===== src/rtl/four_bit_signed_divider_pkg.sv =====
`default_nettype none
// ============================================================================
// Module      : calc_pkg
// Description : Shared definitions for the mini-calculator datapath.
//               - CALC_WIDTH : operand width (shared with the multiplier)
//               - div_state_e: divider FSM states
//               - c_DIV_ZERO_QUOT : quotient returned on divide-by-zero
// Revision    : 1.0 - initial release
// ============================================================================
package calc_pkg;

    localparam int CALC_WIDTH = 4;

    typedef enum logic [1:0] {
        IDLE = 2'd0,
        CALC = 2'd1,
        FIX  = 2'd2
    } div_state_e;

    // Truncated to the operand width at the point of use, giving all ones.
    localparam int signed c_DIV_ZERO_QUOT = -1;

endpackage : calc_pkg
`default_nettype wire


===== src/rtl/four_bit_signed_divider_if.sv =====
`default_nettype none
// ============================================================================
// Module      : four_bit_signed_divider_if
// Description : Start/done handshake and operand/result bundle of the signed
//               divider.
//   start                 request (master -> slave)
//   A, B                  dividend / divisor (master -> slave)
//   quotient, remainder   results (slave -> master)
//   busy, done            status / one-cycle completion pulse
//   div_by_zero, overflow flags for the last result
// Revision    : 1.0 - initial release
// ============================================================================
interface four_bit_signed_divider_if
    import calc_pkg::*;
#(
    parameter int WIDTH = CALC_WIDTH
) ();

    logic                    start;
    logic signed [WIDTH-1:0] A;
    logic signed [WIDTH-1:0] B;
    logic signed [WIDTH-1:0] quotient;
    logic signed [WIDTH-1:0] remainder;
    logic                    busy;
    logic                    done;
    logic                    div_by_zero;
    logic                    overflow;

    modport master (
        output start, A, B,
        input  quotient, remainder, busy, done, div_by_zero, overflow
    );

    modport slave (
        input  start, A, B,
        output quotient, remainder, busy, done, div_by_zero, overflow
    );

endinterface : four_bit_signed_divider_if
`default_nettype wire


===== src/rtl/four_bit_signed_divider_div_step.sv =====
`default_nettype none
// ============================================================================
// Module      : div_step
// Description : One combinational restoring-division iteration on unsigned
//               magnitudes.
//   i_prem    [WIDTH:0] current partial remainder
//   i_divisor [WIDTH:0] divisor magnitude
//   i_bit               next dividend bit (MSB first)
//   o_prem    [WIDTH:0] next partial remainder
//   o_qbit              quotient bit produced by this iteration
// Revision    : 1.0 - initial release
// ============================================================================
module div_step #(
    parameter int WIDTH = 4
) (
    input  wire logic [WIDTH:0] i_prem,
    input  wire logic [WIDTH:0] i_divisor,
    input  wire logic           i_bit,
    output logic      [WIDTH:0] o_prem,
    output logic                o_qbit
);

    // One extra bit so the shifted value can never wrap before the compare.
    logic [WIDTH+1:0] w_shifted;

    assign w_shifted = {i_prem, i_bit};
    assign o_qbit    = (w_shifted >= {1'b0, i_divisor});
    // Restoring form: keep the shifted value when the subtraction would go
    // negative. The kept value is always below 2*|B|, so it fits WIDTH+1 bits.
    assign o_prem    = o_qbit ? (WIDTH+1)'(w_shifted - {1'b0, i_divisor})
                              : w_shifted[WIDTH:0];

endmodule : div_step
`default_nettype wire


===== src/rtl/four_bit_signed_divider.sv =====
`default_nettype none
// ============================================================================
// Module      : four_bit_signed_divider
// Description : Sequential signed divider. Restoring shift-subtract on the
//               operand magnitudes (one bit per cycle, MSB first), followed
//               by a sign-fixup cycle. Truncates toward zero.
//   clk   rising-edge clock
//   rstn  synchronous active-low reset
//   bus   four_bit_signed_divider_if.slave (start/A/B in; quotient,
//         remainder, busy, done, div_by_zero, overflow out)
// Revision    : 1.0 - initial release
// ============================================================================
module four_bit_signed_divider
    import calc_pkg::*;
#(
    parameter int WIDTH = CALC_WIDTH
) (
    input  wire logic                clk,
    input  wire logic                rstn,
    four_bit_signed_divider_if.slave bus
);

    localparam int                CNT_W       = (WIDTH > 1) ? $clog2(WIDTH) : 1;
    localparam logic [CNT_W-1:0]  c_LAST_ITER = CNT_W'(WIDTH - 1);
    localparam logic [WIDTH-1:0]  c_DBZ_QUOT  = WIDTH'(c_DIV_ZERO_QUOT);

    div_state_e              r_state;
    div_state_e              w_state_next;

    logic                    r_sign_a;
    logic                    r_sign_b;
    logic                    r_dbz;
    // Holds |A| on entry; each iteration shifts a dividend bit out of the top
    // and a quotient bit in at the bottom, so it ends as |quotient|.
    logic [WIDTH-1:0]        r_dvd;
    logic [WIDTH:0]          r_mag_b;
    logic [WIDTH:0]          r_prem;
    logic [CNT_W-1:0]        r_cnt;

    logic [WIDTH:0]          w_prem_next;
    logic                    w_qbit;
    logic [WIDTH-1:0]        w_mag_a;
    logic [WIDTH-1:0]        w_mag_b;
    logic [WIDTH-1:0]        w_rem_mag;
    logic signed [WIDTH-1:0] w_quot_fix;
    logic signed [WIDTH-1:0] w_rem_fix;
    logic                    w_ovf;

    logic signed [WIDTH-1:0] r_quot;
    logic signed [WIDTH-1:0] r_rem;
    logic                    r_done;
    logic                    r_dbz_flag;
    logic                    r_ovf;

    // |most-negative| = 2^(WIDTH-1) still fits WIDTH unsigned bits.
    assign w_mag_a = bus.A[WIDTH-1] ? $unsigned(-bus.A) : $unsigned(bus.A);
    assign w_mag_b = bus.B[WIDTH-1] ? $unsigned(-bus.B) : $unsigned(bus.B);

    div_step #(
        .WIDTH (WIDTH)
    ) u_div_step (
        .i_prem    (r_prem),
        .i_divisor (r_mag_b),
        .i_bit     (r_dvd[WIDTH-1]),
        .o_prem    (w_prem_next),
        .o_qbit    (w_qbit)
    );

    // ------------------------------------------------------------------
    // FSM
    // ------------------------------------------------------------------
    always_ff @(posedge clk) begin
        if (!rstn) begin
            r_state <= IDLE;
        end else begin
            r_state <= w_state_next;
        end
    end

    always_comb begin
        w_state_next = r_state;
        case (r_state)
            IDLE: begin
                if (bus.start) begin
                    w_state_next = (bus.B == '0) ? FIX : CALC;
                end
            end
            CALC: begin
                if (r_cnt == c_LAST_ITER) begin
                    w_state_next = FIX;
                end
            end
            FIX:     w_state_next = IDLE;
            default: w_state_next = IDLE;
        endcase
    end

    // ------------------------------------------------------------------
    // Sign fixup
    // ------------------------------------------------------------------
    // On divide-by-zero no iteration ran, so r_dvd still holds |A| and the
    // same negate-if-A-negative rule rebuilds A as the remainder.
    assign w_rem_mag = r_dbz ? r_dvd : r_prem[WIDTH-1:0];
    // A positive-signed quotient whose magnitude has the MSB set can only be
    // most-negative / -1.
    assign w_ovf     = ~r_dbz & (r_sign_a == r_sign_b) & r_dvd[WIDTH-1];

    always_comb begin
        w_quot_fix = (r_sign_a ^ r_sign_b) ? -$signed(r_dvd) : $signed(r_dvd);
        if (r_dbz) begin
            w_quot_fix = $signed(c_DBZ_QUOT);
        end
        w_rem_fix = r_sign_a ? -$signed(w_rem_mag) : $signed(w_rem_mag);
    end

    // ------------------------------------------------------------------
    // Datapath and result registers
    // ------------------------------------------------------------------
    always_ff @(posedge clk) begin
        if (!rstn) begin
            r_sign_a   <= 1'b0;
            r_sign_b   <= 1'b0;
            r_dbz      <= 1'b0;
            r_dvd      <= '0;
            r_mag_b    <= '0;
            r_prem     <= '0;
            r_cnt      <= '0;
            r_quot     <= '0;
            r_rem      <= '0;
            r_done     <= 1'b0;
            r_dbz_flag <= 1'b0;
            r_ovf      <= 1'b0;
        end else begin
            r_done <= 1'b0;
            case (r_state)
                IDLE: begin
                    if (bus.start) begin
                        r_sign_a <= bus.A[WIDTH-1];
                        r_sign_b <= bus.B[WIDTH-1];
                        r_dbz    <= (bus.B == '0);
                        r_dvd    <= w_mag_a;
                        r_mag_b  <= {1'b0, w_mag_b};
                        r_prem   <= '0;
                        r_cnt    <= '0;
                    end
                end
                CALC: begin
                    r_prem <= w_prem_next;
                    r_dvd  <= {r_dvd[WIDTH-2:0], w_qbit};
                    r_cnt  <= r_cnt + 1'b1;
                end
                FIX: begin
                    r_quot     <= w_quot_fix;
                    r_rem      <= w_rem_fix;
                    r_dbz_flag <= r_dbz;
                    r_ovf      <= w_ovf;
                    r_done     <= 1'b1;
                end
                default: ;
            endcase
        end
    end

    assign bus.quotient    = r_quot;
    assign bus.remainder   = r_rem;
    assign bus.busy        = (r_state != IDLE);
    assign bus.done        = r_done;
    assign bus.div_by_zero = r_dbz_flag;
    assign bus.overflow    = r_ovf;

endmodule : four_bit_signed_divider
`default_nettype wire


===== src/flat_wrapper.sv =====
// flat-port wrapper written by rule: the top's interface ports become plain ports
module four_bit_signed_divider_flat import calc_pkg::*;
#(
    parameter int WIDTH = CALC_WIDTH
)
  (clk, rstn, bus_start, bus_A, bus_B, bus_quotient, bus_remainder, bus_busy, bus_done, bus_div_by_zero, bus_overflow);
  four_bit_signed_divider_if #(.WIDTH(WIDTH)) bus_i ();
  input  wire logic clk;
  input  wire logic rstn;
  input wire logic [$bits(bus_i.start)-1:0] bus_start;
  input wire logic [$bits(bus_i.A)-1:0] bus_A;
  input wire logic [$bits(bus_i.B)-1:0] bus_B;
  output wire logic [$bits(bus_i.quotient)-1:0] bus_quotient;
  output wire logic [$bits(bus_i.remainder)-1:0] bus_remainder;
  output wire logic [$bits(bus_i.busy)-1:0] bus_busy;
  output wire logic [$bits(bus_i.done)-1:0] bus_done;
  output wire logic [$bits(bus_i.div_by_zero)-1:0] bus_div_by_zero;
  output wire logic [$bits(bus_i.overflow)-1:0] bus_overflow;
  assign bus_i.start = bus_start;
  assign bus_i.A = bus_A;
  assign bus_i.B = bus_B;
  assign bus_quotient = bus_i.quotient;
  assign bus_remainder = bus_i.remainder;
  assign bus_busy = bus_i.busy;
  assign bus_done = bus_i.done;
  assign bus_div_by_zero = bus_i.div_by_zero;
  assign bus_overflow = bus_i.overflow;
  four_bit_signed_divider #(.WIDTH(WIDTH)) u_core (.clk(clk), .rstn(rstn), .bus(bus_i));
endmodule

===== config.mk =====
export PLATFORM = asap7
export DESIGN_NAME = four_bit_signed_divider_flat
export DESIGN_NICKNAME = d
export VERILOG_FILES = /design/src/rtl/four_bit_signed_divider_pkg.sv /design/src/rtl/four_bit_signed_divider_if.sv /design/src/rtl/four_bit_signed_divider_div_step.sv /design/src/rtl/four_bit_signed_divider.sv /design/src/flat_wrapper.sv
export SDC_FILE = /design/constraint.sdc
export NUM_CORES = 1
export LEC_CHECK = 0
export BUFFER_PORTS_ARGS = -buffer_cell BUFx2_ASAP7_75t_R
export CAP_MARGIN = 20
export CORE_AREA = 1 1 10.7 10.9
export CORNER = TC
export DETAILED_ROUTE_END_ITERATION = 10
export DIE_AREA = 0 0 11.7 11.9
export HOLD_SLACK_MARGIN = 12.0
export PLACE_DENSITY = 0.53
export SLEW_MARGIN = 20
export SYNTH_ARGS = -nofsm -noshare
export SYNTH_HDL_FRONTEND = slang
export SYNTH_SLANG_ARGS = --single-unit

===== constraint.sdc =====
# times in ps, capacitances in fF
create_clock -name clk -period 339 [get_ports clk]
set_input_delay 84.75 -clock clk [delete_from_list [all_inputs] [get_ports clk]]
set_output_delay 84.75 -clock clk [all_outputs]
set_load 0.5 [all_outputs]

---- After elaboration in Yosys (flattened, before gate mapping) ----
Cells that the tools add are included.
W data, S select, Z words.
storage, ports and cells
  logic and storage cells ................. 55
  input bits .............................. 11
  register bits ........................... 31
  output and inout bits ................... 12
operators by class
  mux-type cells .......................... 18
  equality and inequality tests ........... 6
  reduce and logical (&&, ||, !) cells .... 7
  add/sub/neg operators ................... 6
  bitwise gates (word level) .............. 4
  $lt $le $gt $ge ......................... 1
operators by type and width
  operator               number
  $mux W4                7
  $neg A4 Y4             4
  $mux W5                2
  $pmux W5 S2            1
  $mux W2                4
  $pmux W2 S2            2
  $pmux W4 S2            1
  $ge A6 B4 Y1           1
  $reduce_and A2 Y1      3
  $sub A5 B4 Y5          1
  $eq A2 B2 Y1 const B   2
  $logic_not A4 Y1       1
  $reduce_bool A2 Y1     2
  $add A2 B1 Y2 const B  1
  $and A1 B1 Y1          2
  $eq A2 B1 Y1 const B   1
  $logic_not A2 Y1       1
  $ne A2 B1 Y1 const B   1
  $ne A2 B2 Y1 const B   1
  $eq A1 B1 Y1           1
  $mux W1                1
  $not A1 Y1             1
  $xor A1 B1 Y1          1

---- Logic depth before layout (Yosys ltp) ----
Gate-level depths: netlist of run 1.
  word-level depth ........................ 4
  depth in mapped cells ................... 7

---- By module ----
Synthesis of run 1 repeated with hierarchy kept, for this count alone.
unflattened totals
  cell total of the unflattened synthesis .. 228
  area total of the unflattened synthesis .. 29.058 µm²
modules (own cells, without submodules)
  module                   sequential area each (µm²)  cells an instance  area an instance (µm²)  times used
  four_bit_signed_divider  9.040                       194                25.034                  1
  div_step                 0.000                       34                 4.024                   1

---- Worst setup path before layout of run 1 ----
Ideal clock, no wire load.
  path type ............................... reg-to-reg
  from .................................... register u_core.r_dvd[3]
  to ...................................... register u_core.r_prem[0]
  library setup time ...................... 20.4 ps
  data required time ...................... 318.6 ps
  slack ................................... 65.3 ps
  cell stages (with the launch flop) ...... 8
  clock period less this slack ............ 273.7 ps
  path buffers ............................ 1
  arrival time ............................ 253.3 ps
  cells stage by stage .................... DFFHQNx1 > BUFx4f > AND2x2 > FAx1 > MAJx2 > OA211x2 > XNOR2x1 > AO32x1
between the ends
  cells in the longest elaborated chain, start to end .. 3
  elaborated cells between the ends (all ways) .. 4
  classes of those cells .................. 1 x add/sub; 1 x order compare; 2 x mux
RTL lines
  element                                               line                                                                            source
  start: declaration                                    four_bit_signed_divider.sv:35                                                   logic [WIDTH-1:0] r_dvd;
  start signal: assignment                              four_bit_signed_divider.sv:141                                                  r_dvd <= w_mag_a;
  start signal: assignment                              four_bit_signed_divider.sv:149                                                  r_dvd <= {r_dvd[WIDTH-2:0], w_qbit};
  $sub A5 B4 Y5 / $ge A6 B4 Y1 (equally long branches)  four_bit_signed_divider_div_step.sv:30, four_bit_signed_divider_div_step.sv:27
  $mux W5 *                                             four_bit_signed_divider_div_step.sv:30                                          assign o_prem = o_qbit ? (WIDTH+1)'(w_shifted - {1'b0, i_divisor})
  $pmux W5 S2 *                                         four_bit_signed_divider.sv:135                                                  case (r_state)
  end signal: assignment                                four_bit_signed_divider.sv:148                                                  r_prem <= w_prem_next;
  end: declaration                                      four_bit_signed_divider.sv:37                                                   logic [WIDTH:0] r_prem;
Every way passes the cells marked *; elsewhere a longest branch is shown, timed or not.
A chain may end at the register's enable or synchronous reset.

---- Worst setup path in the final report of run 1 ----
  from .................................... register u_core.r_state[0]
  to ...................................... output port bus_busy
between the ends
  cells in the longest elaborated chain, start to end .. 1
RTL lines
  element                   line                            source
  start: declaration        four_bit_signed_divider.sv:27   div_state_e r_state;
  start signal: assignment  four_bit_signed_divider.sv:76   r_state <= w_state_next;
  $reduce_bool A2 Y1        four_bit_signed_divider.sv:166  assign bus.busy = (r_state != IDLE);
  end: declaration          flat_wrapper.sv:15              output wire logic [$bits(bus_i.busy)-1:0] bus_busy;
Every way passes these cells.

==> results.sh, run 1 <==
export IMPL_cts_clk_slew_worst_paths_ps=31
export IMPL_die_area_um2=139
export IMPL_synth_flop_cell="DFFHQNx1"
export IMPL_critPathMaxStageDelay_ps=64
export IMPL_seq_area_frac_synth_pct=33.2
export IMPL_wl_m2_um=219
export IMPL_reg2regPathDepth=7
export IMPL_end_kind="output port"
export IMPL_pre_cts_slack_ps=60.3
export IMPL_ant_nets=0
export IMPL_avgSynthCellArea_um2=0.125
export IMPL_critPathKind="reg2out"
export IMPL_status="complete, no violations"
export IMPL_io_pins=23
export IMPL_cp_start_kind="flop"
export IMPL_cp_num_buf_inv=2
export IMPL_area_growth_syn_to_layout_pct=12.8
export IMPL_ir_drop_mv=1.77
export IMPL_wl_per_cell_um=1.64
export IMPL_min_from="bus_A[3]"
export IMPL_synthesis_nets=230
export IMPL_finalSetupViolations=0
export IMPL_highest_layer="M5"
export IMPL_rows=36
export IMPL_rsz0062_at_grt="no"
export IMPL_skew_ps=4.25
export IMPL_nets=250
export IMPL_via_per_inst=6.12
export IMPL_fp_coreArea_um2=94.0
export IMPL_ys_ff_latch=31
export IMPL_grt_usage_pct=4.62
export IMPL_clock_sinks=31
export IMPL_cp_slowest_cell="DFFHQNx1"
export IMPL_postCtsSetupBuffers=0
export IMPL_worstPathRequired_ps=254
export IMPL_hp_class="in2reg"
export IMPL_crit_chain="BUFx3, NAND2x1, BUFx2"
export IMPL_pwr_share_clk_pct=20.1
export IMPL_internal_power_uw=189
export IMPL_dp_hpwl_um=384
export IMPL_min_to="u_core.r_sign_a"
export IMPL_dieHeight_um=11.9
export IMPL_tns_ps=0
export IMPL_grt_ovfl_total=0
export IMPL_relSlewSlack_pct=62.0
export IMPL_cap_violations=0
export IMPL_power_density_mw_per_mm2=9020
export IMPL_ctsHtreeMaxLevel=2
export IMPL_p_comb_share_pct=32.9
export IMPL_synth_async_reset_ratio_pct=0
export IMPL_cts_buffers_inserted=5
export IMPL_wl_m3_um=235
export IMPL_drcViolationCount=0
export IMPL_path_delay_family="flip-flops"
export IMPL_yosysWarnings=1
export IMPL_synth_area_um2=27.3
export IMPL_cellLeakagePower_uw=0.0264
export IMPL_cts_resized=0
export IMPL_grt_pass1_wl_um=818
export IMPL_hold_buffers=0
export IMPL_insertion_delay_ps=50
export IMPL_worstMarginPinSlew_ps=121
export IMPL_grt_max_degree=18
export IMPL_vias=1897
export IMPL_n_antenna_cell=0
export IMPL_drt_pass1_iter_count=3
export IMPL_reg2reg_to="u_core.r_prem[3]"
export IMPL_fmax_mhz=3560
export IMPL_cts_tree="done"
export IMPL_cp_arrival_ps=196
export IMPL_final_max_slew_viol_count=0
export IMPL_r2r_setup_slack_ps=61
export IMPL_cts_buffer_depth=2
export IMPL_drt_initial_drc_count=80
export IMPL_finalCritPeriodShare_pct=82.9
export IMPL_finalWorstSetupSlack_ps=58.1
export IMPL_routabilityCongestion=0.525
export IMPL_min_period_ps=281
export IMPL_path_max_fanout=15
export IMPL_power_frac_seq_pct=47.1
export IMPL_initial_core_util_pct=29.0
export IMPL_r2r_start="u_core.r_mag_b[0]"
export IMPL_switchingPower_uw=88.7
export IMPL_grt_pass1_vias=1756
export IMPL_root_buffer="BUFx2"
export IMPL_wirelength_um=507
export IMPL_final_hold_viol_count=0
export IMPL_synth_cell_types=33
export IMPL_layout_drive_gt1_share_pct=41.6
export IMPL_dieWidth_um=11.7
export IMPL_syn_inst=218
export IMPL_holdPathStages=2
export IMPL_port_buffer_count=22
export IMPL_wl_m4_um=37
export IMPL_p_sw_share_pct=32.0
logic make-up (layout without fill, tap and decap cells):
group / count (synthesis) / count (layout) / synth area share, %
buf+inv: 45 / 65 / 9.63
flops: 31 / 31 / 33.2
xor+xnor: 16 / 16 / 9.52
fa+ha+maj: 3 / 3 / 1.71
simple gates: 50 / 50 / 16.4
compound gates: 73 / 73 / 29.6
power by group through the flow:
| stage | registers, µW | clock network (µW) | logic (µW) |
|---|---|---|---|
| 2_1_floorplan | 130 | 0 | 85.2 |
| 3_3_place_gp | 135 | 0 | 91.3 |
| 3_5_place_dp | 135 | 0 | 91.2 |
| 4_1_cts | 130 | 57.0 | 91.3 |
| 5_1_grt | 131 | 60.4 | 95.6 |
| 6_report | 130 | 55.7 | 91.1 |
worst max path at each step:
stage                       end         startpoint  cells after the start  slack, ps
4_1_cts                bus_busy  u_core.r_state[1]                      2         57
3_3_place_gp   u_core.r_prem[2]  u_core.r_mag_b[0]                      7         62
3_5_place_dp   u_core.r_prem[2]  u_core.r_mag_b[0]                      7         60
6_report               bus_busy  u_core.r_state[0]                      3         58
2_1_floorplan  u_core.r_prem[0]    u_core.r_dvd[3]                      7         65
5_1_grt                bus_busy  u_core.r_state[1]                      2         48
Yosys cell counts, drive strengths merged (3+ instances only):
library cell	number	area (µm²)
INV	33	1.59
DFFHQN	31	9.04
AO21	20	1.75
OA211	20	2.33
AND2	13	1.14
NAND2	13	1.14
BUF	12	1.04
OA21	11	1.12
XNOR2	9	1.47
OR3	8	0.700
XOR2	7	1.12
AND3	6	0.525
AO32	6	0.700
AOI21	4	0.467
NOR2	4	0.350
AND4	3	0.306
AO221	3	0.437
AO22	3	0.408
OR4	3	0.306
layer usage:
metal	track usage, %	vias up
M1	-	789
M2	10.3	1023
M3	8.80	70
M4	1.94	15
M5	1.61	0
M6	0	0
M7	0	-
area by class of cell:
cell class                 count  area [µm²]
fill                         479        63.2
inverter                      33        1.59
clock inverter                 1      0.0729
multi-input combinational    142        15.6
clock buffer                   6       0.437
timing repair buffer          25        1.92
tap                           72        2.10
sequential                    31        9.04
registers in the layout (all words and copies together), names as in the netlist, 2 cells and up:
signal,flops
u_core.r_dvd,4
u_core.r_prem,5
u_core.bus.remainder,4
u_core.bus.quotient,4
u_core.r_state,2
u_core.r_mag_b,4
u_core.r_cnt,2
through the flow:
stage | cell area (µm²) | instances | total power [µW] | hold slack (ps) | utilization (%)
after detailed placement | 30.2 | 303 | 226 | 75.6 | 32.2
after global placement | 30.2 | 303 | 227 | 75.8 | 32.2
after global routing | 30.7 | 310 | 287 | 64.1 | 32.7
after CTS | 30.7 | 310 | 279 | 65.8 | 32.7
after floorplan | 27.3 | 218 | 215 | 74.9 | -
final | 30.7 | 310 | 277 | 66.2 | 32.7
layout by cell type (no fill, tap or decap), types with 3 or more instances in the layout:
cell type,n
NOR2x1,4
AOI21x1,4
BUFx2,28
XOR2x2,7
INVx2,3
DFFHQNx1,31
INVx1,27
OR4x1,3
AND4x1,3
XNOR2x2,7
AO21x1,20
NAND2x1,13
INVx3,3
AND2x2,13
OA211x2,20
OR3x1,8
OA21x2,11
AO32x1,6
AO221x1,3
AND3x1,6
(Power assumes the default switching activity.)
==> run 2: changes to the inputs <==
Settings changed: PLACE_DENSITY 0.53 to 0.54.
Clock period 339 ps to 250 ps, I/O delays scaled along.
==> results.sh, run 2 (synthesized netlist as in run 1, its figures left out) <==
export IMPL_status="finished, violations left"
export IMPL_violations="negative setup slack"
export IMPL_hold_buffers=0
export IMPL_ctsHtreeMaxLevel=2
export IMPL_finalSetupViolations=5
export IMPL_largest_register_ffs=5
export IMPL_grt_usage_pct=4.75
export IMPL_area_growth_syn_to_layout_pct=18.9
export IMPL_dieHeight_um=11.9
export IMPL_hp_class="in2reg"
export IMPL_cts_buffer_depth=2
export IMPL_cts_clk_slew_worst_paths_ps=34
export IMPL_p_comb_share_pct=34.0
export IMPL_vias=1934
export IMPL_p_sw_share_pct=30.9
export IMPL_final_common_cell="DFFHQNx1"
export IMPL_finalWorstSetupSlack_ps=-5.04
export IMPL_initial_core_util_pct=29.0
export IMPL_grt_ovfl_total=0
export IMPL_cts_tree="done"
export IMPL_via_per_inst=5.93
export IMPL_power_frac_seq_pct=41.7
export IMPL_regMostFlops="u_core.r_prem"
export IMPL_root_buffer="BUFx2"
export IMPL_layout_common_cells="30 x DFFHQNx1, 27 x INVx1, 27 x BUFx2"
export IMPL_rsz0062_at_grt="yes"
export IMPL_n_antenna_cell=0
export IMPL_routabilityCongestion=0.535
export IMPL_drt_pass1_iter_count=4
export IMPL_drcViolationCount=0
export IMPL_cellLeakagePower_uw=0.0293
export IMPL_cp_start_kind="flop"
export IMPL_io_pins=23
export IMPL_skew_ps=5.02
export IMPL_postLayoutCoreUtil_pct=34.5
export IMPL_rows=36
export IMPL_path_max_fanout=4
export IMPL_grt_pass1_wl_um=860
export IMPL_grt_max_degree=23
export IMPL_ir_drop_mv=3.21
export IMPL_finalCritPeriodShare_pct=102
export IMPL_cp_arrival_ps=306
export IMPL_grt_pass1_vias=1856
export IMPL_pwr_share_clk_pct=24.3
export IMPL_final_hold_viol_count=0
export IMPL_dieWidth_um=11.7
export IMPL_die_area_um2=139
export IMPL_port_buffer_count=22
export IMPL_fp_coreArea_um2=94.0
export IMPL_reg2regPathDepth=8
export IMPL_cap_violations=0
export IMPL_insertion_delay_ps=52
export IMPL_cts_buffers_inserted=5
export IMPL_pre_cts_slack_ps=-6.57
export IMPL_fillCellCount=472
export IMPL_nets=265
export IMPL_critPathKind="reg2reg"
export IMPL_worstPathRequired_ps=300
export IMPL_wirelength_um=511
export IMPL_ant_nets=0
export IMPL_wl_per_cell_um=1.57
export IMPL_dp_hpwl_um=407
export IMPL_fmax_mhz=3920
export IMPL_drt_initial_drc_count=79
export IMPL_internal_power_uw=284
export IMPL_power_density_mw_per_mm2=12700
export IMPL_min_period_ps=255
export IMPL_holdPathStages=2
export IMPL_switchingPower_uw=127
export IMPL_relSlewSlack_pct=69.9
export IMPL_layout_drive_gt1_share_pct=45.7
export IMPL_clock_sinks=31
export IMPL_worstMarginPinSlew_ps=96.3
export IMPL_final_max_slew_viol_count=0
export IMPL_end_kind="flop"
## run 2: changes by cell type in the layout (fill, tap and decap cells not counted), sizes merged
cell	before	now
BUF	31	47
## run 2: cell type report
class | instances | area (µm²) | area share (%)
clock inverters | 1 | 0.0729 | 0.225
multi-input cells | 142 | 15.6 | 48.3
inverters | 33 | 1.59 | 4.90
well taps | 72 | 2.10 | 6.48
clock buffers | 7 | 0.685 | 2.11
repair buffers | 40 | 3.27 | 10.1
flip-flops and latches | 31 | 9.05 | 27.9
## run 2: metrics by stage
| step | instance area [µm²] | instances | TNS, ps | total power [µW] | hold WS, ps |
|---|---|---|---|---|---|
| CTS | 32.4 | 326 | -20.5 | 413 | 36.3 |
| floorplan | 27.3 | 218 | -77.1 | 292 | 74.9 |
| detailed placement | 31.5 | 317 | -24.9 | 318 | 76.2 |
| global placement | 31.5 | 317 | -16.2 | 318 | 75.5 |
| global route | 32.4 | 326 | -79.6 | 426 | 33.7 |
| finish | 32.4 | 326 | -16.0 | 411 | 36.5 |
## run 2: routing by layer
metal | wire, µm | vias to the layer above | GRT usage [%]
M1 | - | 819 | -
M2 | 226 | 1032 | 11.2
M3 | 239 | 74 | 9.10
M4 | 38 | 9 | 2.02
M5 | 6 | 0 | 0.823
M6 | 0 | 0 | 0
M7 | 0 | - | 0
## run 2: power groups by stage
stage / logic, µW / registers (µW) / clock network (µW)
after floorplan: 116 / 176 / 0
after detailed placement: 139 / 178 / 0
after global placement: 139 / 178 / 0
after CTS: 141 / 171 / 101
after global routing: 147 / 172 / 107
final: 140 / 171 / 99.9
## run 2: timing repair
action	CTS	global route
setup buffers	1	0
pin swaps	8	4
resized for setup	2	0
setup endpoints to repair	6	8
## run 2: critical path, stage by stage, from the launching register on
cell,delay [ps]
DFFHQNx1,57
INVx1,14
AND2x4,22
FAx1,19
BUFx3,29
XOR2x2,27
OA211x2,37
XNOR2x1,21
AO32x1,29
## run 2: final timing paths
check / startpoint / slack, ps / to
hold / removal: rstn / 36 / u_core.r_dvd[0]
setup / recovery: u_core.r_mag_b[0] / -5 / u_core.r_prem[2]
hold reg to reg: u_core.bus.div_by_zero / 75 / u_core.bus.div_by_zero
setup reg to reg: u_core.r_mag_b[0] / -5 / u_core.r_prem[2]
==> run 3: changes to the inputs <==
Settings changed: ABC_CLOCK_PERIOD_IN_PS from default to 250, CTS_BUF_LIST from default to BUFx8_ASAP7_75t_R.
==> results.sh, run 3 (synthesized netlist as in run 1, its figures left out) <==
export IMPL_status="finished, violations left"
export IMPL_violations="negative setup slack"
export IMPL_cellLeakagePower_uw=0.0302
export IMPL_cts_buffer_depth=2
export IMPL_fillCellCount=476
export IMPL_finalCritPeriodShare_pct=102
export IMPL_drt_pass1_iter_count=4
export IMPL_insertion_delay_ps=47
export IMPL_final_area_um2=33.0
export IMPL_cts_tree="done"
export IMPL_grt_ovfl_total=0
export IMPL_cp_arrival_ps=291
export IMPL_routabilityCongestion=0.535
export IMPL_finalSetupViolations=4
export IMPL_place_area_um2=31.5
export IMPL_n_antenna_cell=0
export IMPL_fp_coreArea_um2=94.0
export IMPL_final_common_cell="DFFHQNx1"
export IMPL_layout_drive_gt1_share_pct=46.1
export IMPL_tns_ps=-16.3
export IMPL_postLayoutCoreUtil_pct=35.1
export IMPL_drcViolationCount=0
export IMPL_largest_register_ffs=5
export IMPL_stdcell_count=328
export IMPL_reg2regPathDepth=9
export IMPL_skew_ps=1.97
export IMPL_regMostFlops="u_core.r_prem"
export IMPL_cts_clk_slew_worst_paths_ps=15
export IMPL_worstMarginPinSlew_ps=95.8
export IMPL_rows=36
export IMPL_grt_max_degree=23
export IMPL_drt_initial_drc_count=60
export IMPL_ant_nets=0
export IMPL_grt_pass1_wl_um=872
export IMPL_root_buffer="BUFx8"
export IMPL_multi_input_area_um2=15.6
export IMPL_path_max_fanout=4
export IMPL_finalWorstSetupSlack_ps=-6.17
export IMPL_power_density_mw_per_mm2=13800
export IMPL_io_pins=23
export IMPL_die_area_um2=139
export IMPL_wirelength_um=515
export IMPL_ir_drop_mv=3.40
export IMPL_grt_pass1_vias=1899
export IMPL_worstPathRequired_ps=285
export IMPL_layout_common_cells="30 x DFFHQNx1, 27 x INVx1, 22 x BUFx2"
export IMPL_area_growth_syn_to_layout_pct=21.1
export IMPL_dieWidth_um=11.7
export IMPL_wl_m4_um=39
export IMPL_wl_m2_um=221
export IMPL_cts_buffers_inserted=5
export IMPL_grt_usage_pct=4.83
export IMPL_hp_class="in2reg"
export IMPL_rsz0062_at_grt="yes"
export IMPL_via_per_inst=5.91
export IMPL_relSlewSlack_pct=70.1
export IMPL_dieHeight_um=11.9
export IMPL_clock_sinks=31
export IMPL_final_max_slew_viol_count=0
export IMPL_initial_core_util_pct=29.0
export IMPL_seq_area_um2=9.05
export IMPL_wl_m3_um=244
export IMPL_holdPathStages=2
export IMPL_dp_cells=317
export IMPL_vias=1938
export IMPL_critPathKind="reg2reg"
export IMPL_ctsHtreeMaxLevel=2
export IMPL_nets=267
export IMPL_hold_buffers=0
export IMPL_final_hold_viol_count=0
export IMPL_pre_cts_slack_ps=-6.57
export IMPL_wl_per_cell_um=1.57
export IMPL_min_period_ps=256
export IMPL_dp_hpwl_um=407
export IMPL_end_kind="flop"
export IMPL_fmax_mhz=3900
export IMPL_cap_violations=0
export IMPL_port_buffer_count=22
export IMPL_cp_start_kind="flop"
run 3: final cells by class:
class / count / share of cell area [%]
well taps: 72 / 6.36
repair buffers: 42 / 10.4
clock inverters: 2 / 0.398
clock buffers: 6 / 3.18
inverters: 33 / 4.81
multi-input cells: 142 / 47.4
flip-flops and latches: 31 / 27.4
run 3: where the power goes:
part           switching, µW  internal, µW  total (µW)
registers               8.68           165         173
logic                   65.0          78.0         143
clock network           56.0          83.8         140
run 3: worst paths after layout:
kind                                from                endpoint  slack, ps
hold reg to reg   u_core.bus.div_by_zero  u_core.bus.div_by_zero         76
setup / recovery       u_core.r_mag_b[0]        u_core.r_prem[3]         -6
setup reg to reg       u_core.r_mag_b[0]        u_core.r_prem[3]         -6
hold / removal                      rstn         u_core.r_dvd[0]         48
run 3: timing repair:
item                                    in CTS  in global routing
resized for setup                            1                  1
endpoints found under the setup margin       5                  7
setup buffers                                2                  1
hold endpoints to repair                     0                  0
pin swaps                                    6                  5
run 3: layer usage:
metal | track usage [%] | part of all wire, %
M2 | 11.1 | 43
M3 | 9.28 | 47
M4 | 2.02 | 7.6
M5 | 1.10 | 1.7
M6 | 0 | 0
M7 | 0 | 0
run 3: per-stage QoR:
step / total power [µW] / hold slack (ps)
floorplan: 292 / 74.9
global placement: 318 / 75.5
detailed placement: 318 / 76.2
CTS: 458 / 47.2
global route: 471 / 48.0
finish: 456 / 48.2
run 3: critical path: stages, from the launching register on:
cell      delay, ps
DFFHQNx1         53
INVx1            15
AND2x4           22
FAx1             19
BUFx3            28
OAI22x1          11
OA211x2          40
BUFx3            22
NOR2x1            8
AO32x1           25
